**src/rtl/prio_enc_stream.sv**
```systemverilog
// Sequential priority encoder: accepts a request vector and streams out the
// index of every set bit, one beat per handshake, in priority order.
module prio_enc_stream #(
  parameter int WIDTH     = 16,
  parameter int IDX_W     = $clog2(WIDTH),
  parameter bit MSB_FIRST = 1'b1
) (
  input  logic             clk,
  input  logic             rst,
  input  logic             in_valid,
  output logic             in_ready,
  input  logic [WIDTH-1:0] in_vec,
  output logic             out_valid,
  input  logic             out_ready,
  output logic [IDX_W-1:0] out_idx,
  output logic             out_last,
  output logic             out_none,
  output logic [IDX_W-1:0] out_seq
);

  typedef enum logic {IDLE, EMIT} state_t;

  state_t           state, next_state;
  logic [WIDTH-1:0] pending;
  logic [IDX_W-1:0] seq;
  logic             none_flag;
  logic [IDX_W-1:0] sel_idx;
  logic             one_left;
  logic             accept;
  logic             pop;

  assign accept = in_valid & in_ready;
  assign pop    = out_valid & out_ready;

  always_ff @(posedge clk or posedge rst) begin
    if (rst) state <= IDLE;
    else     state <= next_state;
  end

  always_comb begin
    next_state = state;
    case (state)
      IDLE:    if (accept) next_state = EMIT;
      EMIT:    if (pop && out_last) next_state = IDLE;
      default: next_state = IDLE;
    endcase
  end

  // All beat fields are gated by out_valid so the idle outputs read zero.
  always_comb begin
    in_ready  = (state == IDLE);
    out_valid = (state == EMIT);
    out_idx   = out_valid ? sel_idx : '0;
    out_last  = out_valid & (one_left | none_flag);
    out_none  = out_valid & none_flag;
    out_seq   = out_valid ? seq : '0;
  end

  always_comb begin
    sel_idx = '0;
    if (MSB_FIRST) begin
      for (int i = 0; i < WIDTH; i++)
        if (pending[i]) sel_idx = IDX_W'(i);
    end else begin
      for (int i = WIDTH - 1; i >= 0; i--)
        if (pending[i]) sel_idx = IDX_W'(i);
    end
  end

  assign one_left = (pending != '0) && ((pending & (pending - WIDTH'(1))) == '0);

  // Sequence and none flag are cleared on the last pop so IDLE starts clean.
  always_ff @(posedge clk or posedge rst) begin
    if (rst) begin
      pending   <= '0;
      seq       <= '0;
      none_flag <= 1'b0;
    end else if (accept) begin
      pending   <= in_vec;
      seq       <= '0;
      none_flag <= (in_vec == '0);
    end else if (pop) begin
      pending <= pending & ~(WIDTH'(1) << sel_idx);
      if (out_last) begin
        seq       <= '0;
        none_flag <= 1'b0;
      end else begin
        seq <= seq + IDX_W'(1);
      end
    end
  end

endmodule

```
**config.mk**
```make
export PLATFORM = asap7
export DESIGN_NAME = prio_enc_stream
export DESIGN_NICKNAME = d
export VERILOG_FILES = /design/src/rtl/prio_enc_stream.sv
export SDC_FILE = /design/constraint.sdc
export NUM_CORES = 1
export LEC_CHECK = 0
export BUFFER_PORTS_ARGS = -buffer_cell BUFx2_ASAP7_75t_R
export CORE_AREA = 1 1 6.6 10.9
export CORNER = BC
export DETAILED_ROUTE_END_ITERATION = 6
export DIE_AREA = 0 0 7.6 11.9
export HOLD_SLACK_MARGIN = 8.0
export PLACE_DENSITY = 0.72
export SLEW_MARGIN = 0
export SYNTH_ARGS = -nofsm -noshare
export SYNTH_HDL_FRONTEND = slang
export SYNTH_SLANG_ARGS = --single-unit
```
**constraint.sdc**
```tcl
# times in ps, capacitances in fF
create_clock -name clk -period 260 [get_ports clk]
set_input_delay 0 -clock clk [delete_from_list [all_inputs] [get_ports clk]]
set_output_delay 0 -clock clk [all_outputs]
set_load 2 [all_outputs]
```
Yosys cells after proc, flatten, opt, wreduce, memory -nomap -nowiden:

Index checks and enable logic that the tools add are counted.

* shift-type cells: 1
* divide/modulo/power cells: 0
* multipliers: 0
* bitwise logic cells: 9
* add/sub/neg operators: 2
* muxes and demuxes: 28
* magnitude comparators: 0
* equal/unequal tests: 0
* reductions and logical operators: 8

Operators with widths (count)
* two-way mux 4 bit: 18
* bitwise AND 16 bit: 2
* logical NOT 16 bit: 2
* two-way mux 16 bit: 2
* NOT 16 bit: 1
* nonzero test 16 bit: 1
* left shift 1 x 4 -> 16 bit, first input constant: 1
* subtractor 16 x 1 -> 16 bit, second input constant: 1
* two-way mux 1 bit: 6
* adder 4 x 1 -> 4 bit, second input constant: 1
* bitwise AND 1 bit: 4
* nonzero test 2 bit: 2
* logical AND 1 bit: 2
* two-way mux 2 bit: 1
* one-hot mux 1 bit (2 select lines): 1
* AND reduction 2 bit: 1
* NOT 1 bit: 1
* bitwise OR 1 bit: 1

* bits in registers: 22
* memories: 0
* memory bits (read-only): 0
* latch bits: 0
* RAM bits: 0
* input port bits: 20
* output and inout bits: 12
* logic and storage cells: 52

Logic depth before layout (Yosys ltp):

Gate-level depths: netlist of run 1.

* depth after elaboration: 20
* depth in mapped cells: 9
* depth with buffers taken out: 6

Least setup slack after synthesis of run 1:

OpenSTA, ideal clock, no wires.

* kind: register to register
* start point: register pending[6]
* end point: register state (netlist: out_valid)
* library setup time: 6.7 ps
* required time: 253.3 ps
* clock period less this slack: 220.2 ps
* path buffers: 3
* setup slack: 39.8 ps
* stages on the path, launching flop included: 10
* arrival: 213.5 ps
* cell sequence: DFFASRHQNx1 -> BUFx6f -> AND4x2 -> BUFx6f -> AO21x1 -> AND5x1 -> AND4x2 -> OR2x2 -> BUFx6f -> AOI22x1

* longest elaborated chain between the ends: 9
* elaborated cells between the ends (all ways): 10
* classes of those cells: add/sub: 1; mux: 2; bitwise: 3; reduce/logical: 4

RTL lines
* start, declared: line 24 `logic [WIDTH-1:0] pending;`
* start signal, assigned: line 79 `pending <= in_vec;`
* start signal, assigned: line 83 `pending <= pending & ~(WIDTH'(1) << sel_idx);`
* subtractor 16 x 1 -> 16 bit: line 70 `assign one_left = (pending != '0) && ((pending & (pending - WIDTH'(1))) == '0);`
* bitwise AND 16 bit: line 70
* logical NOT 16 bit: line 70
* logical AND 1 bit *: line 70
* bitwise OR 1 bit *: line 54 `out_last = out_valid & (one_left | none_flag);`
* bitwise AND 1 bit *: line 54
* via out_last: line 16 `output logic out_last,`
* logical AND 1 bit *: line 44 `EMIT: if (pop && out_last) next_state = IDLE;`
* two-way mux 1 bit *: line 44
* one-hot mux 1 bit (2 select lines) *: line 42 `case (state)`
* via next_state: line 23 `state_t state, next_state;`
* end signal, assigned: line 37 `else state <= next_state;`
* end, declared: line 23

Mark *: on every way through the listed nets, which the timed path passes. The rest lies on a longest branch.
A chain may end at the register's enable or synchronous reset.

Final worst setup path of run 1:

* start point: register pending[0]
* end point: output out_last

* longest elaborated chain between the ends: 6
* elaborated cells between the ends (all ways): 7
* classes of those cells: add/sub: 1; bitwise: 3; reduce/logical: 3

RTL lines (line)
* subtractor 16 x 1 -> 16 bit: 70
* bitwise AND 16 bit: 70
* logical NOT 16 bit: 70
* logical AND 1 bit *: 70
* bitwise OR 1 bit *: 54
* bitwise AND 1 bit *: 54
* end, declared: 16

Mark *: on every way between the ends. The rest lies on a longest branch, timed or not.

==> results of run 1 <==
[layout make-up]
type | instances | area share
Multi-Input combinational cell | 148 | 0.422
Sequential cell | 22 | 0.228
Timing Repair Buffer | 107 | 0.222
Tap cell | 72 | 0.0574
Inverter | 27 | 0.0327
Tie cell | 22 | 0.0263
Clock buffer | 4 | 0.0108
[worst min-delay path by stage]
stage	start	to	slack, ps	cells after the start
after global placement	in_vec[5]	pending[5]	14	3
final	in_vec[11]	none_flag	9	5
after CTS	in_vec[6]	pending[6]	9	6
after detailed placement	in_vec[5]	pending[5]	14	3
after floorplan	in_vec[5]	pending[5]	0.1	2
after global routing	in_vec[6]	pending[6]	9	6
[power groups by stage]
stage	logic [mW]	registers [mW]	clock network, mW
global route	0.973	0.240	0.0780
floorplan	0.720	0.236	0
finish	0.942	0.237	0.0735
global placement	0.816	0.243	0
CTS	0.864	0.240	0.0752
detailed placement	0.816	0.244	0
[synth_stat cells, drive strengths merged, types with 8 or more instances]
cell,instances,area share
OA21,9,0.035
NAND2,12,0.040
DFFASRHQN,22,0.32
AND3,15,0.050
AND2,9,0.030
AO21,20,0.066
AND4,8,0.032
NOR2,12,0.040
BUF,12,0.051
OR3,9,0.034
INV,27,0.045
[state kept, by name (all words and copies together), names as in the netlist]
signal,cells
seq,4
none_flag,1
out_valid,1
pending,16
[worst reg2reg max path: stages, from the launching register on]
cell	delay [ps]
DFFASRHQNx1	65
AND4x1	40
NAND2x1	19
OA222x2	26
AND4x2	19
OR2x2	23
AOI22x1	10
BUFx2	16
[per-layer routing]
layer,vias up,wire length [µm],part of all wire
M2,1415,223,0.30
M5,0,16,0.022
M6,0,0,0
M1,986,-,-
M3,150,441,0.60
M4,21,54,0.073
M7,-,0,0
[through the flow]
step	setup slack [ps]	hold WS [ps]	instance area [µm²]	std cells	util
final	4.95	9.19	36.6	402	0.676
after global routing	0.283	8.99	36.6	402	0.676
after CTS	0.282	9.02	35.3	387	0.652
after detailed placement	32.1	14.4	31.0	330	0.573
after global placement	34.6	14.1	31.0	330	0.573
after floorplan	39.8	0.144	27.3	231	-
[kinds of logic after synthesis]
kind of cell,Yosys count,synth area share
flip-flops,22,0.317
AND/OR/NAND/NOR,82,0.294
other,1,0.00166
buffers and inverters,39,0.0963
AO/OA/AOI/OAI,66,0.291
[repair_timing]
action / CTS / global route
hold buffers: 53 / 0
hold endpoints to repair: 43 / 0
pin swaps: 0 / 2
setup buffers: 0 / 15
gates resized for setup: 1 / 0
setup endpoints to repair: 1 / 1
==> results.yml, run 1 <==
floorplanning:
  rows: 36
  ioPinCount: 32
  die_w_um: 7.60
  dieArea_um2: 90.4
  initial_core_util: 0.487
  core_area_um2: 54.1
  fp.dieH_um: 11.9
timing:
  timing.final.crit_share: 0.981
  fin_setup_tns_ps: 0
  slew_viol_final: 0
  skew_ps: 3.56
  hold_viol_final: 0
  fmax_ghz: 3.92
  finalSetupViolCount: 0
  period_needed_ps: 255
  rsz0062_at_grt: "false"
  worst_pin_slew_ps: 144
  maxSlewHeadroom: 0.551
pwr:
  clkPwrFrac: 0.059
  swShare: 0.446
  seqPwrFrac: 0.189
  p_int_mw: 0.693
  combinationalPowerShare: 0.752
  ir_drop_mv: 13.1
  switchingPower_mw: 0.559
  p_per_area_mw_per_mm2: 34200
  p_leak_nw: 20.4
  p_total_mw: 1.25
critical_path:
  cp.depth: 6
  reg2reg_setup_slack_ps: 31
  crit_path_end: "out_last"
  end_kind: "output port"
  crit_chain: "AND4x2 -> OR2x4 -> AND5x1 -> AND4x2 -> OR2x2 -> BUFx2"
  r2r-end: "out_valid"
  crit_family: "simple AND/OR/NAND/NOR gates"
  max_stage_delay_ps: 54
  crit_top_cell: "AND4x2"
  worstPathMaxFanout: 9
  crit_slowest_cell: "DFFASRHQNx1"
  crit_type: "reg -> out"
  worstReg2RegStart: "pending[15]"
  r2r_cells: 7
  crit_path_start: "pending[0]"
  cp_data_required_time_ps: 260
  critPathLaunchType: "flip-flop"
  critPathArrivalTime_ps: 255
  cp_num_buf_inv: 1
clock_tree:
  cts_tree: "done"
  cts_sinks: 22
  clk_latency_ps: 36
  cts_buffers: 3
  root_buffer: "BUFx2"
  htree_levels: 1
  clock_path_buffers: 2
  clk_pin_slew_ps: 29
logic_synthesis:
  synth_seq_cells: 22
  synth_area_um2: 26.3
  synthFlopType: "DFFASRHQNx1"
  async_flop_share: 1.00
  yosysWarnings: 1
  synth_cell_type_count: 35
  yosysSeqAreaShare: 0.317
  syn_inst: 210
  avgSynthCellArea_um2: 0.125
route:
  dr.first_iter.drc_count: 59
  wire_per_inst_um: 1.83
  route.vias.total: 2572
  antenna_left: 0
  wirelength_um: 735
  dr.pass1.iters: 4
  remaining_drc_errors: 0
  via_per_inst: 6.40
layout:
  nNetsFinal: 351
  final_cell_mix: "87 x BUFx2, 26 x INVx1, 23 x BUFx3"
  area_delta_synth_final_pct: 38.8
  fill_cells: 334
  multi_input_area_um2: 15.4
  final_common_cell: "BUFx2"
  n_antenna_cell: 0
  final_layout_size_suffix_gt1_frac: 0.461
  register_area_um2: 8.34
global_route:
  grt.busiest_layer: "M3"
  grt_pass1_wl_mm: 1.14
  grt_pass1_vias: 2415
  grt_max_degree: 23
  groute.usage.overall: 0.0992
  grt_util_m2: 0.185
  gr-total-overflow: 0
  use_m4: 0.0146
  grtUsagem3: 0.250
place:
  port_buffers: 31
  gp_congestion: 0.546
  dp.final_hpwl_um: 532
min_path:
  hp-class: "in -> reg"
run:
  maxCapViolCount: 0
status:
  status: "finished, final reports clean"
Power figures use the tool's default switching activity.
==> run 2: changes to the inputs <==
==> constraint.sdc (replaced) <==
# times in ps, capacitances in fF
create_clock -name clk -period 260 [get_ports clk]
set_input_delay 26 -clock clk [delete_from_list [all_inputs] [get_ports clk]]
set_output_delay 26 -clock clk [all_outputs]
set_load 2 [all_outputs]
==> run 2 against run 1 <==
  * Total power is 0.62% lower
  * Core utilization decreased by 4.7 points
  * Non-clock buffer count decreased by 39
  * Critical path depth rose by 1
  * Clock skew up 0.84 ps
  * Global-route usage decreased by 0.066 points
  * Largest cell class unchanged
  * Die area did not move
  * Worst setup slack worse by 0.35 ps
  * Via count shrank 6.2%
  * Register-to-register slack is essentially flat
==> results.yml, run 2 (synthesis gave the netlist of run 1 again) <==
critical_path:
  crit_family: "simple AND/OR/NAND/NOR gates"
  critPathLaunchType: "flip-flop"
  worstReg2RegStart: "pending[2]"
  crit_chain: "BUFx3 -> OR2x2 -> OA211x2 -> AND5x1 -> AND4x2 -> OR2x2 -> BUFx3"
  r2r-end: "seq[2]"
  cp_num_buf_inv: 2
  critPathArrivalTime_ps: 229
  crit_type: "reg -> out"
  end_kind: "output port"
  worstPathMaxFanout: 5
  reg2reg_setup_slack_ps: 31
  cp.depth: 7
  cp_data_required_time_ps: 234
  crit_path_end: "out_last"
  crit_slowest_cell: "DFFASRHQNx1"
  crit_path_start: "pending[10]"
  r2r_cells: 8
  max_stage_delay_ps: 49
pwr:
  p_int_mw: 0.684
  ir_drop_mv: 12.3
  seqPwrFrac: 0.180
  swShare: 0.450
  switchingPower_mw: 0.560
  combinationalPowerShare: 0.760
  p_leak_nw: 19.4
  p_per_area_mw_per_mm2: 36600
  clkPwrFrac: 0.060
timing:
  hold_viol_final: 0
  rsz0062_at_grt: "true"
  skew_ps: 4.41
  timing.final.crit_share: 0.982
  period_needed_ps: 255
  hold_ws_ps: 10.4
  worst_pin_slew_ps: 141
  fmax_ghz: 3.92
  finalSetupViolCount: 0
  slew_viol_final: 0
  maxSlewHeadroom: 0.558
layout:
  final_cells: 364
  largest_registers: "pending x16, seq x4"
  multi_input_area_um2: 15.7
  nNetsFinal: 313
  fill_cells: 332
  regMostFlops: "pending"
  final_layout_size_suffix_gt1_frac: 0.394
  final_cell_mix: "43 x BUFx2, 28 x BUFx3, 26 x INVx1"
  final_common_cell: "BUFx2"
  register_area_um2: 8.34
  n_antenna_cell: 0
  largest_reg_flops: 16
  post-route-util: 0.629
  area_delta_synth_final_pct: 29.2
status:
  status: "finished, final reports clean"
global_route:
  grt_pass1_wl_mm: 1.11
  gr-total-overflow: 0
  groute.usage.overall: 0.0985
  grt_max_degree: 23
  grt_pass1_vias: 2304
clock_tree:
  root_buffer: "BUFx2"
  cts_sinks: 22
  clk_latency_ps: 37
  clock_path_buffers: 2
  htree_levels: 1
  cts_buffers: 3
  clk_pin_slew_ps: 30
  cts_tree: "done"
floorplanning:
  dieArea_um2: 90.4
  fp.dieH_um: 11.9
  ioPinCount: 32
  core_area_um2: 54.1
  rows: 36
  initial_core_util: 0.487
  die_w_um: 7.60
route:
  via_per_inst: 6.63
  remaining_drc_errors: 0
  wirelength_um: 710
  wire_per_inst_um: 1.95
  dr.first_iter.drc_count: 66
  dr.pass1.iters: 4
  route.vias.total: 2413
  antenna_left: 0
min_path:
  hp-class: "in -> reg"
  holdPathStages: 3
place:
  gp_congestion: 0.578
  placed_cells: 334
  port_buffers: 31
  dp.final_hpwl_um: 539
run:
  maxCapViolCount: 0
run 2: cell count changes in the layout (fill, tap and decap cells not counted):
cell	previous run	this run
OR2x6	0	1
BUFx3	23	28
AND4x2	3	4
OR2x4	1	0
NAND2x2	0	1
BUFx2	87	43
NAND2x1	12	11
run 2: through the flow:
stage / total power [mW] / area (µm²) / worst slack, ps / TNS, ps
floorplan: 0.956 / 27.3 / 28.2 / 0
global placement: 1.07 / 31.3 / 27.5 / 0
detailed placement: 1.08 / 31.3 / 26.6 / 0
CTS: 1.19 / 33.3 / 0.912 / 0
global route: 1.28 / 34.0 / -1.79 / -1.79
finish: 1.24 / 34.0 / 4.60 / 0
run 2: area by class of cell:
class                      count  share of cell area
clock buffer                   4              0.0116
inverter                      27              0.0351
multi-input combinational    149               0.461
sequential                    22               0.245
tap                           72              0.0617
tie                           22              0.0283
timing repair buffer          68               0.158
run 2: worst reg2reg max path: cells and delay by family, from the launching register on:
| family | cells | stage delay [ps] |
|---|---|---|
| buffers and inverters | 2 | 37 |
| and+or+nand+nor | 3 | 65 |
| DFF | 1 | 51 |
| AOI/OAI and AO/OA | 3 | 61 |
run 2: power groups by stage:
| stage | clock network, mW | logic [mW] | registers, mW |
|---|---|---|---|
| 2_1_floorplan | 0 | 0.720 | 0.236 |
| 3_3_place_gp | 0 | 0.839 | 0.235 |
| 3_5_place_dp | 0 | 0.842 | 0.236 |
| 4_1_cts | 0.0740 | 0.890 | 0.226 |
| 5_1_grt | 0.0779 | 0.980 | 0.227 |
| 6_report | 0.0750 | 0.945 | 0.224 |
run 2: how the worst min path moves through the flow:
| stage | slack (ps) | endpoint | start |
|---|---|---|---|
| floorplan | 26 | pending[5] | in_vec[5] |
| global placement | 40 | pending[5] | in_vec[5] |
| detailed placement | 41 | pending[5] | in_vec[5] |
| CTS | 11 | pending[5] | in_vec[5] |
| global route | 9 | none_flag | in_vec[11] |
| finish | 10 | none_flag | in_vec[11] |
run 2: what timing repair did:
item	4_1_cts	5_1_grt
setup buffers	8	7
gates cloned	1	0
hold endpoints to repair	9	0
gates resized for setup	2	3
hold buffers	10	0
endpoints found under the setup margin	1	1
pin swaps	2	8
run 2: layer usage:
metal	track usage	routed length [µm]	vias up
M3	0.251	420	150
M5	0.0267	22	0
M6	0	0	0
M7	0	0	-
M4	0.0168	59	19
M2	0.174	208	1331
M1	-	-	913
==> run 3: changes to the inputs <==
==> constraint.sdc (replaced) <==
# times in ps, capacitances in fF
create_clock -name clk -period 330 [get_ports clk]
set_input_delay 33 -clock clk [delete_from_list [all_inputs] [get_ports clk]]
set_output_delay 33 -clock clk [all_outputs]
set_load 2 [all_outputs]
==> run 3 against run 2 <==
  * Largest power group unchanged
  * Global-route usage decreased by 0.59 points
  * Total power decreased by 29%
  * Sequential share of layout area increased by 2.3 points
==> results.yml, run 3 (synthesis gave the netlist of run 1 again) <==
critical_path:
  reg2reg_setup_slack_ps: 93
  crit_chain: "AND4x1 -> OR2x4 -> AND5x1 -> AND4x2 -> OR2x2 -> BUFx2"
  max_stage_delay_ps: 59
  critPathLaunchType: "flip-flop"
  r2r-end: "seq[2]"
  worstPathMaxFanout: 9
  worstReg2RegStart: "pending[2]"
  cp_data_required_time_ps: 297
  r2r_cells: 6
  crit_slowest_cell: "DFFASRHQNx1"
  crit_type: "reg -> out"
  end_kind: "output port"
  critPathArrivalTime_ps: 271
timing:
  worst_pin_slew_ps: 147
  timing.final.crit_share: 0.920
  maxSlewHeadroom: 0.540
  finalSetupViolCount: 0
  slew_viol_final: 0
  fmax_ghz: 3.29
  rsz0062_at_grt: "false"
  final.setup.worst_slack_ps: 26.4
  skew_ps: 3.52
  fin_setup_tns_ps: 0
  hold_viol_final: 0
  period_needed_ps: 304
layout:
  largest_registers: "pending x16, seq x4"
  stdcell_area_um2: 31.1
  regMostFlops: "pending"
  largest_reg_flops: 16
  register_area_um2: 8.34
  multi_input_area_um2: 15.4
  fill_cells: 327
  final_cell_mix: "39 x BUFx2, 26 x INVx1, 22 x DFFASRHQNx1, 22 x TIEHIx1, 20 x AO21x1"
  final_common_cell: "BUFx2"
  n_antenna_cell: 0
  final_layout_size_suffix_gt1_frac: 0.312
  nNetsFinal: 281
  area_delta_synth_final_pct: 18.2
min_path:
  min_to: "pending[15]"
  worstHoldStart: "in_vec[15]"
  holdPathStages: 2
  hp-class: "in -> reg"
route:
  wirelength_um: 688
  antenna_left: 0
  dr.first_iter.drc_count: 67
  wl_m2_um: 215
  dr_wl_m3_um: 396
  topRoutingLayerUsed: "M5"
  remaining_drc_errors: 0
  via_per_inst: 6.95
  wire_per_inst_um: 2.07
  wl_m4_um: 51
  route.vias.total: 2306
  dr.pass1.iters: 2
clock_tree:
  cts_tree: "done"
  cts-resized-gates: 0
  clk_pin_slew_ps: 30
  root_buffer: "BUFx2"
  cts_sinks: 22
  clock_path_buffers: 2
  htree_levels: 1
  cts_buffers: 3
  clk_latency_ps: 37
floorplanning:
  initial_core_util: 0.487
  fp.dieH_um: 11.9
  dieArea_um2: 90.4
  core_area_um2: 54.1
  ioPinCount: 32
  rows: 36
  die_w_um: 7.60
place:
  dp.final_hpwl_um: 522
  gp_congestion: 0.569
  pre_cts_ws_ps: 74.3
  port_buffers: 31
  dpl-instance-area_um2: 30.4
global_route:
  grt_pass1_wl_mm: 1.05
  grt_max_degree: 23
  grt_pass1_vias: 2132
  groute.usage.overall: 0.0927
  gr-total-overflow: 0
pwr:
  p_int_mw: 0.467
  p_total_mw: 0.881
  clkPwrFrac: 0.068
  swShare: 0.470
  ir_drop_mv: 9.97
  combinationalPowerShare: 0.693
  switchingPower_mw: 0.414
  p_per_area_mw_per_mm2: 28300
  seqPwrFrac: 0.239
  p_leak_nw: 16.0
run:
  maxCapViolCount: 0
status:
  status: "finished, final reports clean"
-- run 3: area by class of cell --
type | count | share of cell area
clock buffers | 4 | 0.0126
inverters | 27 | 0.0384
multi-input cells | 148 | 0.496
flip-flops and latches | 22 | 0.268
well taps | 72 | 0.0674
tie cells | 22 | 0.0309
repair buffers | 37 | 0.0871
-- run 3: how the worst max path moves through the flow --
| stage | endpoint | start | depth (start not counted) | slack, ps |
|---|---|---|---|---|
| global placement | out_last | pending[6] | 6 | 76 |
| detailed placement | out_last | pending[2] | 6 | 74 |
| global route | out_last | pending[2] | 6 | 19 |
| finish | out_last | pending[2] | 6 | 26 |
| CTS | out_last | pending[2] | 6 | 29 |
| floorplan | out_last | pending[6] | 8 | 91 |
-- run 3: layer usage --
layer | track usage | vias up
M1 | - | 846
M2 | 0.175 | 1278
M3 | 0.228 | 160
M4 | 0.0164 | 22
M5 | 0.0226 | 0
M6 | 0 | 0
M7 | 0 | -
-- run 3: power by group through the flow --
stage / combinational (mW) / sequential, mW / clock [mW]
detailed placement: 0.606 / 0.213 / 0
global placement: 0.605 / 0.211 / 0
global route: 0.636 / 0.214 / 0.0626
CTS: 0.609 / 0.210 / 0.0592
floorplan: 0.567 / 0.186 / 0
finish: 0.611 / 0.210 / 0.0595
-- run 3: critical path, delay by kind of cell (launching register included) --
family	cells	cell delay, ps
AND/OR/NAND/NOR	5	157
flip-flops	1	59
buffers and inverters	1	16
-- run 3: timing repair --
| action | 4_1_cts | 5_1_grt |
|---|---|---|
| hold buffers | 3 | 2 |
| setup buffers | 0 | 0 |
| endpoints found under the hold margin | 3 | 2 |
| endpoints found under the setup margin | 0 | 0 |
-- run 3: through the flow --
| step | cells | hold slack [ps] | utilization |
|---|---|---|---|
| floorplan | 231 | 33.1 | - |
| global placement | 323 | 43.3 | 0.562 |
| detailed placement | 323 | 43.3 | 0.562 |
| CTS | 330 | 9.57 | 0.573 |
| global route | 332 | 8.06 | 0.576 |
| finish | 332 | 9.86 | 0.576 |
